**src/rtl/const_mult_pipe.sv**
```systemverilog
// Pipelined unsigned multiply-by-constant: y = round(x*K / 2^FRAC), saturated to OUT_W bits.
// Three register stages share one enable. Data moves on a valid/ready handshake.
module const_mult_pipe #(
  parameter int IN_W  = 21,
  parameter int K     = 43,
  parameter int K_W   = 6,
  parameter int FRAC  = 0,
  parameter int OUT_W = 30
) (
  input  logic             clk,
  input  logic             rst,
  input  logic             in_valid,
  output logic             in_ready,
  input  logic [IN_W-1:0]  x,
  output logic             out_valid,
  input  logic             out_ready,
  output logic [OUT_W-1:0] y,
  output logic             sat,
  output logic             ovf_flag,
  input  logic             clr_ovf
);

  localparam int PW = IN_W + K_W;
  localparam int RW = PW + 1;
  // The compare width always leaves at least one bit above OUT_W to detect overflow.
  localparam int CW = (RW > OUT_W) ? RW : OUT_W + 1;
  localparam logic [K_W-1:0] K_BITS = K_W'(K);

  if (K < 1 || K >= (1 << K_W) || FRAC < 0 || FRAC > IN_W + K_W - 1) begin : g_param_check
    $error("const_mult_pipe: illegal K/K_W/FRAC combination");
  end

  logic             en;
  logic [IN_W-1:0]  x1_q, x1_d;
  logic             v1_q, v1_d;
  logic [PW-1:0]    p_q, p_d;
  logic             v2_q, v2_d;
  logic [OUT_W-1:0] y_q, y_d;
  logic             sat_q, sat_d;
  logic             out_valid_q, out_valid_d;
  logic             sat_new_q, sat_new_d;
  logic             ovf_flag_q, ovf_flag_d;

  logic [PW-1:0]    prod;
  logic [RW-1:0]    r;
  logic [CW-1:0]    r_wide;
  logic             r_sat;
  logic [OUT_W-1:0] r_y;

  // One shifted copy of x per set bit of K.
  always_comb begin
    prod = '0;
    for (int i = 0; i < K_W; i++) begin
      if (K_BITS[i]) prod = prod + (PW'(x1_q) << i);
    end
  end

  if (FRAC > 0) begin : g_round
    localparam logic [RW-1:0] HALF = RW'(1) << (FRAC - 1);
    assign r = ({1'b0, p_q} + HALF) >> FRAC;
  end else begin : g_no_round
    assign r = {1'b0, p_q};
  end

  assign r_wide = CW'(r);
  assign r_sat  = |r_wide[CW-1:OUT_W];
  assign r_y    = r_sat ? {OUT_W{1'b1}} : r_wide[OUT_W-1:0];

  // NOTE: every *_d gets a hold default first so no path through this block infers a latch.
  always_comb begin
    en          = ~out_valid_q | out_ready;
    x1_d        = x1_q;
    v1_d        = v1_q;
    p_d         = p_q;
    v2_d        = v2_q;
    y_d         = y_q;
    sat_d       = sat_q;
    out_valid_d = out_valid_q;
    if (en) begin
      x1_d        = x;
      v1_d        = in_valid;
      p_d         = prod;
      v2_d        = v1_q;
      y_d         = r_y;
      sat_d       = r_sat;
      out_valid_d = v2_q;
    end
    // Single-cycle marker for a fresh saturated result, so a stalled output sets the flag once.
    sat_new_d  = en & v2_q & r_sat;
    ovf_flag_d = (ovf_flag_q & ~clr_ovf) | sat_new_q;
  end

  always_ff @(posedge clk) begin
    if (rst) begin
      v1_q        <= 1'b0;
      v2_q        <= 1'b0;
      y_q         <= '0;
      sat_q       <= 1'b0;
      out_valid_q <= 1'b0;
      sat_new_q   <= 1'b0;
      ovf_flag_q  <= 1'b0;
    end else begin
      v1_q        <= v1_d;
      v2_q        <= v2_d;
      y_q         <= y_d;
      sat_q       <= sat_d;
      out_valid_q <= out_valid_d;
      sat_new_q   <= sat_new_d;
      ovf_flag_q  <= ovf_flag_d;
    end
  end

  // NOTE: stage data registers carry no reset; their valid bits alone say whether they hold anything.
  always_ff @(posedge clk) begin
    x1_q <= x1_d;
    p_q  <= p_d;
  end

  assign in_ready  = en;
  assign out_valid = out_valid_q;
  assign y         = y_q;
  assign sat       = sat_q;
  assign ovf_flag  = ovf_flag_q;

endmodule

```
**config.mk**
```make
export PLATFORM = ihp-sg13g2
export DESIGN_NAME = const_mult_pipe
export DESIGN_NICKNAME = d
export VERILOG_FILES = /design/src/rtl/const_mult_pipe.sv
export SDC_FILE = /design/constraint.sdc
export NUM_CORES = 1
export LEC_CHECK = 0
export ABC_CLOCK_PERIOD_IN_PS = 2200
export BUFFER_PORTS_ARGS = -buffer_cell sg13g2_buf_1
export CORE_MARGIN = 35
export CORE_UTILIZATION = 57
export CTS_BUF_LIST = sg13g2_buf_4
export CTS_CLUSTER_DIAMETER = 30
export DETAILED_ROUTE_END_ITERATION = 8
export HOLD_SLACK_MARGIN = 0.05
export PLACE_DENSITY = 0.89
export SYNTH_ARGS = -nofsm -noshare
export SYNTH_HDL_FRONTEND = slang
export SYNTH_SLANG_ARGS = --single-unit
```
**constraint.sdc**
```tcl
create_clock -name clk -period 2.2 [get_ports clk]
set_input_delay 0.22 -clock clk [delete_from_list [all_inputs] [get_ports clk]]
set_output_delay 0.22 -clock clk [all_outputs]
set_load 0.01 [all_outputs]
```
==> impl_metrics.json, run 1 <==
{
  "timing.critical_path.slowest_cell_delay_ns": 0.23,
  "critPathLaunch": "x1_q[6]",
  "hold_viol_final": 0,
  "post_synth_most_frequent_cells": "sg13g2_nand2_1, sg13g2_o21ai_1, sg13g2_a21oi_1",
  "floorplan.die.width_um": 215,
  "setup.worst_path.class": "reg2reg",
  "setup_repair_after_global_routing_missed_its_margin": "yes",
  "power_leakage_uw": 0.407,
  "synth.most_common_cell": "sg13g2_nand2_1",
  "synth-warning-count": 1,
  "path_buf_inv": 3,
  "relSlewSlack_pct": 87.9,
  "hpwl_um": 21600,
  "utilization_pct": 76.6,
  "setup-violations-final": 16,
  "clock_sink_total": 79,
  "final_net_count": 1359,
  "cpMaxStageDelayCell": "sg13g2_or4_1",
  "growth_of_design_area_from_synthesis_to_finish_pct": 28.7,
  "route.antenna.remaining_nets": 0,
  "boundaryPins": 60,
  "critical_path.cell_chain": "xor2_1 -> buf_1 -> xnor2_1 -> mux2_1 -> or4_1 -> o21ai_1 -> nand4_1 -> or2_1 -> a221oi_1 -> buf_4 -> buf_8 -> nand2b_1 -> nand3_1 -> nor4_2 -> xnor2_1 -> a21oi_1",
  "tapCellCount": 0,
  "initialDrtViolationCount": 725,
  "finalCriticalPeriod_ns": 2.60,
  "gr-usage-all-layers_pct": 8.64,
  "fmax_mhz": 384,
  "synth_cell_types": 35,
  "fin_cells": 1345,
  "detail_route.wirelength_um": 32200,
  "gp_routability_congestion": 0.526,
  "crit_path_frequent_cell": "sg13g2_xnor2_1",
  "max_vdd_drop_v": 0.00761,
  "min_path_type": "in2reg",
  "post_synth_top_flop": "sg13g2_dfrbpq_1",
  "number_of_violations_of_the_max_capacitance_limit": 0,
  "grt_remaining_overflow": 0,
  "gr-usage-metal4_pct": 0.653,
  "clk_transition_reported_paths_ns": 0.05,
  "grt_pass1_vias": 7769,
  "metal2_usage_pct": 21.2,
  "diodes": 0,
  "critical_path.reg2reg.startpoint": "x1_q[6]",
  "end_kind": "flip-flop",
  "wire_per_inst_um": 24.0,
  "syn_avg_cell_area_um2": 12.9,
  "endpoint": "p_q[20]",
  "flip_flop_and_latch_count_after_synthesis": 79,
  "worstSkewPairLatency_ns": 0.30,
  "placed_area_um2": 14400,
  "whs_ns": 0.0705,
  "cpLargestDelayFamily": "simple AND/OR/NAND/NOR gates",
  "number_of_iterations_in_the_first_detailed_routing_pass": 5,
  "row_count": 37,
  "grt.busiest_layer": "Metal2",
  "synth.largest_area_cell": "sg13g2_dfrbpq_1",
  "placement.io_buffers": 55,
  "worst-r2r-cell-count": 16,
  "cts.path.max_buffers": 2,
  "max_slew.worst_pin.slew_ns": 0.305,
  "antenna_found_initial": 0,
  "crit-reg2reg-capture": "p_q[20]",
  "cp_num_cells": 16,
  "final.setup_skew_ns": 0.0125,
  "floorplan.initialDensity_pct": 59.5,
  "totalPowerFinal_uw": 5390,
  "grt_max_degree": 17,
  "worst-path-max-fanout": 7,
  "core_outline_area_um2": 20300,
  "seqCellArea_um2": 3890,
  "proportion_of_layout_cells_with_a_drive_suffix_above_1_pct": 7.81,
  "cp-start-kind": "flip-flop",
  "fraction_of_synthesized_cell_area_taken_by_the_top_area_cell_type_pct": 32.1,
  "timing.final.crit_share_pct": 118,
  "critical_path_arrival_ns": 2.77,
  "placed_cells": 1255,
  "whs_path_depth": 3,
  "timing_max_transition_violations_final": 0,
  "tritoncts": "built",
  "critical_path_required_time_ns": 2.37,
  "grt_first_pass_wirelength_um": 48100,
  "violations_in_the_final_reports": "max-fanout violations, negative setup slack",
  "seq_area_frac_synth_pct": 32.1,
  "nFillCells": 834,
  "final.setup.worst_slack_ns": -0.401,
  "outcome": "finished, violations left",
  "powerDensity_nw_per_um2": 347,
  "synth_area_um2": 12100,
  "cts-buffers-inserted": 17,
  "grt_util_metal3_pct": 13.6,
  "cts.root.buffer_cell": "sg13g2_buf_4",
  "dr_total_vias": 8408,
  "drc_violation_count_after_routing": 0,
  "die_h_um": 215,
  "synthesis.instances": 933,
  "reg2reg_slack_ns": -0.40,
  "multi_input_comb_area_um2": 7430,
  "design_area_um2": 15500,
  "synth.area.top_cells": "sg13g2_dfrbpq_1, sg13g2_nand2_1, sg13g2_xnor2_1",
  "pins_over_their_fanout_limit": 1,
  "vias_per_cell": 6.25,
  "fp.dieArea_um2": 46400,
  "h-tree-depth": 4
}
## registers in the layout (all words and copies together), names as in the netlist
signal / count
y: 27
x1_q: 21
ovf_flag: 1
p_q: 27
out_valid: 1
v1_q: 1
v2_q: 1
## through the flow
step / setup WS, ns / TNS, ns
6_report: -0.401 / -4.24
3_3_place_gp: -0.129 / -0.695
2_1_floorplan: -0.158 / -0.767
4_1_cts: -0.147 / -1.07
5_1_grt: -0.506 / -5.81
3_5_place_dp: -0.244 / -1.84
## placed cells by master, fill, tap and decap left out, types with 19 or more instances in the layout
| cell | count |
|---|---|
| sg13g2_buf_1 | 339 |
| sg13g2_nand2_1 | 140 |
| sg13g2_o21ai_1 | 109 |
| sg13g2_a21oi_1 | 84 |
| sg13g2_tiehi | 79 |
| sg13g2_nor2_1 | 71 |
| sg13g2_dfrbpq_1 | 70 |
| sg13g2_xnor2_1 | 69 |
| sg13g2_inv_1 | 38 |
| sg13g2_buf_2 | 29 |
| sg13g2_and2_1 | 26 |
| sg13g2_xor2_1 | 24 |
| sg13g2_buf_4 | 24 |
| sg13g2_nand3_1 | 23 |
| sg13g2_a221oi_1 | 22 |
| sg13g2_nand4_1 | 21 |
| sg13g2_nor3_1 | 20 |
| sg13g2_a21o_1 | 19 |
## power by group
part / internal (uW) / switching, uW / total [uW]
logic: 990 / 1210 / 2200
registers: 2380 / 125 / 2510
clock network: 301 / 375 / 677
## routing by layer
metal | vias to the layer above | routed length (um)
Metal5 | - | 180
Metal4 | 34 | 3590
Metal3 | 662 | 13800
Metal2 | 3757 | 14600
Metal1 | 3955 | -
## layout make-up
class | count | share of cell area (%)
Inverter | 24 | 0.841
Sequential cell | 79 | 25.0
Clock buffer | 17 | 1.59
Multi-Input combinational cell | 738 | 47.8
Clock inverter | 14 | 0.491
Tie cell | 83 | 3.88
Timing Repair Buffer | 390 | 20.3
## worst min-delay path: stages
cell and delay [ns]:
sg13g2_buf_1 0.05, sg13g2_nand2_1 0.03, sg13g2_o21ai_1 0.04
## cells by family (layout without fill, tap and decap cells)
family	count (synthesis)	after routing	synth area share (%)
and+or+nand+nor	380	380	26.7
AOI/OAI and AO/OA	251	251	20.7
buffers and inverters	114	445	7.15
xor gates and xnor gates	93	93	11.2
DFF	79	79	32.1
muxes	14	14	2.11
other	2	83	0.120
## timing repair
item,in CTS,in global routing
resized for setup,33,33
pin swaps,43,42
setup endpoints to repair,12,16
setup buffers,46,22
endpoints found under the hold margin,1,2
hold buffers,1,2
## worst min-delay path by stage
stage / startpoint / end / slack (ns)
global placement: ovf_flag / ovf_flag / 0.26
CTS: x[12] / x1_q[12] / 0.05
finish: x[12] / x1_q[12] / 0.07
global route: x[16] / x1_q[16] / 0.05
detailed placement: ovf_flag / ovf_flag / 0.27
floorplan: p_q[10] / p_q[10] / 0.26
(Power assumes the default switching activity.)
==> inputs of run 2 (changes only) <==
- CORE_MARGIN: 35 -> unset
==> run 2 against run 1 <==
The flow still finishes with violations (max-fanout violations, negative setup slack). Register-to-register slack improved by 0.04 ns. Sequential share of layout area barely moved. Fmax rose by 1.8%. Clock power rose by 1%. Via count fell by 0.17%. Combinational power fell by 5%. First-iteration DRC count rose by 16%. Critical path depth did not move. Count of clock-buffer cells in the layout did not move. Worst setup slack improved by 0.045 ns. Final area fell by 0.12%. Largest power group unchanged.
==> impl_metrics.json, run 2 (synthesis gave the netlist of run 1 again) <==
{
  "drc_violation_count_after_routing": 0,
  "switching_power_uw": 1660,
  "share_comb_of_total_power_pct": 39.7,
  "tapCellCount": 0,
  "initialDrtViolationCount": 843,
  "cts.path.max_buffers": 2,
  "power_leakage_uw": 0.439,
  "core_outline_area_um2": 20800,
  "h-tree-depth": 4,
  "clock_sink_total": 79,
  "hpwl_um": 20700,
  "wire_per_inst_um": 23.3,
  "gr-usage-all-layers_pct": 12.1,
  "power.clock.fraction_pct": 13.0,
  "row_count": 38,
  "diodes": 0,
  "detail_route.wirelength_um": 31200,
  "die_h_um": 180,
  "timing_max_transition_violations_final": 0,
  "placed_cells": 1247,
  "finalCriticalPeriod_ns": 2.56,
  "critical_path_required_time_ns": 2.37,
  "setup_repair_after_global_routing_missed_its_margin": "yes",
  "cts-buffers-inserted": 17,
  "number_of_iterations_in_the_first_detailed_routing_pass": 5,
  "cpMaxStageDelayCell": "sg13g2_a221oi_1",
  "setup-violations-final": 15,
  "floorplan.initialDensity_pct": 57.9,
  "netSwitchingFraction_pct": 31.3,
  "power.share.sequential_pct": 47.3,
  "most_common_cell_after_layout_fill_and_taps_aside": "sg13g2_buf_1",
  "placement.io_buffers": 55,
  "outcome": "finished, violations left",
  "grt_first_pass_wirelength_um": 47900,
  "timing.critical_path.slowest_cell_delay_ns": 0.22,
  "tritoncts": "built",
  "min_path_type": "in2reg",
  "route.antenna.remaining_nets": 0,
  "fin_cells": 1343,
  "powerDensity_nw_per_um2": 341,
  "hold_viol_final": 0,
  "fp.dieArea_um2": 32600,
  "int_power_uw": 3630,
  "utilization_pct": 74.5,
  "vias_per_cell": 6.25,
  "max_vdd_drop_v": 0.00493,
  "end_kind": "flip-flop",
  "clk_transition_reported_paths_ns": 0.05,
  "grt_max_degree": 17,
  "fmax_mhz": 391,
  "grt_pass1_vias": 7870,
  "cp-start-kind": "flip-flop",
  "critical_path.cell_chain": "buf_2 -> xnor2_1 -> buf_1 -> xnor2_1 -> o21ai_1 -> a221oi_1 -> o21ai_1 -> xor2_1 -> nand3_1 -> a221oi_1 -> buf_2 -> a221oi_1 -> and3_2 -> nor4_2 -> xnor2_1 -> a21oi_1",
  "gp_routability_congestion": 0.519,
  "growth_of_design_area_from_synthesis_to_finish_pct": 28.6,
  "setup.worst_path.class": "reg2reg",
  "path_buf_inv": 3,
  "critical_path_arrival_ns": 2.73,
  "relSlewSlack_pct": 88.4,
  "antenna_found_initial": 0,
  "wl_metal4_um": 4260,
  "whs_ns": 0.0854,
  "wl_metal2_um": 13900,
  "dr_total_vias": 8394,
  "final_cell_mix": "sg13g2_buf_1, sg13g2_nand2_1, sg13g2_o21ai_1",
  "pins_over_their_fanout_limit": 1,
  "floorplan.die.width_um": 180,
  "metal3WireLength_um": 13000,
  "number_of_violations_of_the_max_capacitance_limit": 0,
  "totalPowerFinal_uw": 5290,
  "proportion_of_layout_cells_with_a_drive_suffix_above_1_pct": 8.04,
  "reg2reg_slack_ns": -0.36,
  "boundaryPins": 60,
  "cpLargestDelayFamily": "compound AO/OA/AOI/OAI gates",
  "final.setup_skew_ns": 0.0174,
  "max_slew.worst_pin.slew_ns": 0.290,
  "final.setup.worst_slack_ns": -0.356,
  "violations_in_the_final_reports": "max-fanout violations, negative setup slack",
  "timing.final.crit_share_pct": 116,
  "worstSkewPairLatency_ns": 0.30,
  "grt_remaining_overflow": 0,
  "final_net_count": 1357,
  "worst-path-max-fanout": 7,
  "cts.root.buffer_cell": "sg13g2_buf_4"
}
-- run 2: final timing paths --
kind               to  depth (start not counted)  startpoint
min           x1_q[3]                          3        x[3]
max reg2reg   p_q[23]                         16     x1_q[8]
min reg2reg  ovf_flag                          2    ovf_flag
max           p_q[23]                         16     x1_q[8]
-- run 2: cell type report --
| type | count | area [um^2] |
|---|---|---|
| Clock buffer | 17 | 247 |
| Clock inverter | 14 | 76.2 |
| Fill cell | 899 | 5310 |
| Inverter | 24 | 136 |
| Multi-Input combinational cell | 738 | 7430 |
| Sequential cell | 79 | 3880 |
| Tie cell | 83 | 602 |
| Timing Repair Buffer | 388 | 3130 |
-- run 2: worst register-to-register path, delay by kind of cell (launching register included) --
kind / cells / stage delay (ns)
buffers and inverters: 3 / 0.41
AND/OR/NAND/NOR: 3 / 0.42
XOR/XNOR: 4 / 0.55
AO/OA/AOI/OAI: 6 / 0.85
flip-flops: 1 / 0.20
-- run 2: metrics by stage --
step	area (um^2)	setup TNS [ns]	setup WS, ns
floorplan	12700	-0.767	-0.158
global placement	14400	-0.815	-0.151
detailed placement	14400	-1.90	-0.274
CTS	15300	-0.777	-0.121
global route	15500	-5.67	-0.515
finish	15500	-3.53	-0.356
-- run 2: power by group through the flow --
| stage | registers [uW] | logic, uW | clock network [uW] |
|---|---|---|---|
| final | 2500 | 2100 | 687 |
| after global routing | 2530 | 2290 | 770 |
| after global placement | 2510 | 1720 | 0 |
| after CTS | 2500 | 1910 | 698 |
| after detailed placement | 2520 | 1790 | 0 |
| after floorplan | 2500 | 1230 | 0 |
-- run 2: timing repair --
| action | CTS | global route |
|---|---|---|
| gates resized for setup | 28 | 30 |
| pin swaps | 42 | 42 |
| setup buffers | 54 | 26 |
| hold endpoints to repair | 1 | 4 |
| hold buffers | 1 | 4 |
| setup endpoints to repair | 11 | 20 |
-- run 2: routing by layer --
layer	vias to the layer above	GRT usage, %	part of all wire (%)
Metal1	3970	-	-
Metal5	-	0	0.23
Metal2	3701	31.0	45
Metal4	17	1.15	14
Metal3	706	17.9	42
==> inputs of run 3 (changes only) <==
- REMOVE_ABC_BUFFERS: unset -> 1
==> run 3 against run 2 <==
The run still ends with max-fanout violations, negative setup slack unresolved. Cell count decreased by 3.6%. Sequential cell count stayed put. Critical path depth up 2. Register-to-register slack got worse by 0.06 ns. Critical path type unchanged.
==> impl_metrics.json, run 3 (synthesis gave the netlist of run 1 again) <==
{
  "outcome": "finished, violations left",
  "violations_in_the_final_reports": "max-fanout violations, negative setup slack",
  "grt_first_pass_wirelength_um": 43800,
  "hpwl_um": 20300,
  "cp-start-kind": "flip-flop",
  "totalPowerFinal_uw": 5100,
  "powerDensity_nw_per_um2": 341,
  "tapCellCount": 0,
  "relSlewSlack_pct": 86.6,
  "final.setup_skew_ns": 0.00731,
  "timing_max_transition_violations_final": 0,
  "placed_cells": 1234,
  "max_vdd_drop_v": 0.0102,
  "critical_path_required_time_ns": 2.37,
  "hold_path.startpoint": "x[18]",
  "grt_max_degree": 17,
  "setup.worst_path.class": "reg2reg",
  "min_path_type": "in2reg",
  "grt_remaining_overflow": 0,
  "gp_routability_congestion": 0.506,
  "crit_path_frequent_cell": "sg13g2_buf_2",
  "proportion_of_layout_cells_with_a_drive_suffix_above_1_pct": 6.56,
  "row_count": 38,
  "core_outline_area_um2": 20800,
  "route.antenna.remaining_nets": 0,
  "critical_path.reg2reg.startpoint": "x1_q[6]",
  "most_common_cell_after_layout_fill_and_taps_aside": "sg13g2_buf_1",
  "diodes": 0,
  "antenna_found_initial": 0,
  "dr_total_vias": 7725,
  "finalCriticalPeriod_ns": 2.61,
  "worst-r2r-cell-count": 18,
  "cpLargestDelayFamily": "compound AO/OA/AOI/OAI gates",
  "nFillCells": 979,
  "design_area_um2": 15000,
  "hold_viol_final": 0,
  "wire_per_inst_um": 21.0,
  "number_of_violations_of_the_max_capacitance_limit": 0,
  "cts.path.max_buffers": 2,
  "fmax_mhz": 382,
  "timing.critical_path.slowest_cell_delay_ns": 0.23,
  "min_to": "x1_q[18]",
  "grt_pass1_vias": 7495,
  "fp.dieArea_um2": 32600,
  "path_buf_inv": 5,
  "floorplan.die.width_um": 180,
  "power_leakage_uw": 0.452,
  "boundaryPins": 60,
  "reg2reg_slack_ns": -0.41,
  "worst-path-max-fanout": 6,
  "whs_ns": 0.0884,
  "seqCellArea_um2": 3880,
  "number_of_iterations_in_the_first_detailed_routing_pass": 5,
  "gr-usage-all-layers_pct": 11.1,
  "critical_path_arrival_ns": 2.79,
  "final_net_count": 1322,
  "critical_path.cell_chain": "buf_2 -> a21oi_2 -> o21ai_1 -> a21o_1 -> nand4_1 -> a221oi_1 -> buf_2 -> buf_8 -> nor2_2 -> nor4_2 -> a221oi_1 -> buf_2 -> buf_2 -> o21ai_1 -> nand4_1 -> a221oi_1 -> xnor2_1 -> o21ai_1",
  "cts-buffers-inserted": 17,
  "placement.io_buffers": 55,
  "tritoncts": "built",
  "fin_cells": 1295,
  "h-tree-depth": 4,
  "worstSkewPairLatency_ns": 0.29,
  "clk_transition_reported_paths_ns": 0.05,
  "placed_area_um2": 14200,
  "drc_violation_count_after_routing": 0,
  "setup-violations-final": 16,
  "end_kind": "flip-flop",
  "initialDrtViolationCount": 674,
  "setup_slack_after_placement_ns": -0.213,
  "pins_over_their_fanout_limit": 1,
  "whs_path_depth": 3,
  "floorplan.initialDensity_pct": 57.9,
  "timing.final.crit_share_pct": 119,
  "max_slew.worst_pin.slew_ns": 0.337,
  "final.setup.worst_slack_ns": -0.415,
  "growth_of_design_area_from_synthesis_to_finish_pct": 24.2,
  "die_h_um": 180,
  "crit-reg2reg-capture": "p_q[17]",
  "setup_repair_after_global_routing_missed_its_margin": "yes",
  "clock_sink_total": 79,
  "vias_per_cell": 5.97,
  "cts.root.buffer_cell": "sg13g2_buf_4",
  "detail_route.wirelength_um": 27200,
  "final_cell_mix": "sg13g2_buf_1, sg13g2_nand2_1, sg13g2_o21ai_1",
  "multi_input_comb_area_um2": 7370,
  "cpMaxStageDelayCell": "sg13g2_a221oi_1"
}
-- run 3: cell types whose count changed in the layout (fill, tap and decap cells not counted), sizes merged --
cell / change
buf: -31
inv: -13
dlygate4sd3: -4
-- run 3: final cells by class --
type,instances,area share (%)
Clock buffer,17,1.65
Clock inverter,1,0.0363
Inverter,24,0.872
Multi-Input combinational cell,738,49.2
Sequential cell,79,25.9
Tie cell,83,4.02
Timing Repair Buffer,353,18.4
-- run 3: repair_timing --
item	CTS	global route
setup buffers	36	18
setup endpoints to repair	12	16
pin swaps	42	33
hold endpoints to repair	1	0
gates resized for setup	16	18
gates cloned	0	0
hold buffers	1	0
-- run 3: power breakdown --
part	internal (uW)	total [uW]	switching, uW
logic	894	1970	1080
registers	2380	2500	118
clock network	283	631	347
-- run 3: how the worst max path moves through the flow --
stage,cells after the start,end,slack [ns],start
finish,18,p_q[17],-0.41,x1_q[6]
detailed placement,14,p_q[17],-0.21,x1_q[6]
global route,17,p_q[23],-0.57,x1_q[6]
global placement,16,p_q[17],-0.14,x1_q[4]
CTS,16,p_q[17],-0.18,x1_q[10]
floorplan,4,p_q[25],-1.09,out_valid
-- run 3: layer usage --
layer	track usage (%)	up-vias	routed length (um)	part of all wire, %
Metal5	0	-	94	0.35
Metal4	0.590	15	2100	7.7
Metal3	17.0	407	11800	43
Metal2	28.0	3422	13200	48
Metal1	-	3881	-	-
-- run 3: through the flow --
step                utilization (%)  setup TNS, ns
finish                         71.9          -4.35
global placement               68.4         -0.696
global route                   71.9          -6.73
CTS                            71.1          -1.33
detailed placement             68.4          -1.55
floorplan                         -         -69.10
-- run 3: worst min-delay path: stages --
cell,delay [ns]
sg13g2_buf_1,0.05
sg13g2_nand2_1,0.03
sg13g2_o21ai_1,0.04
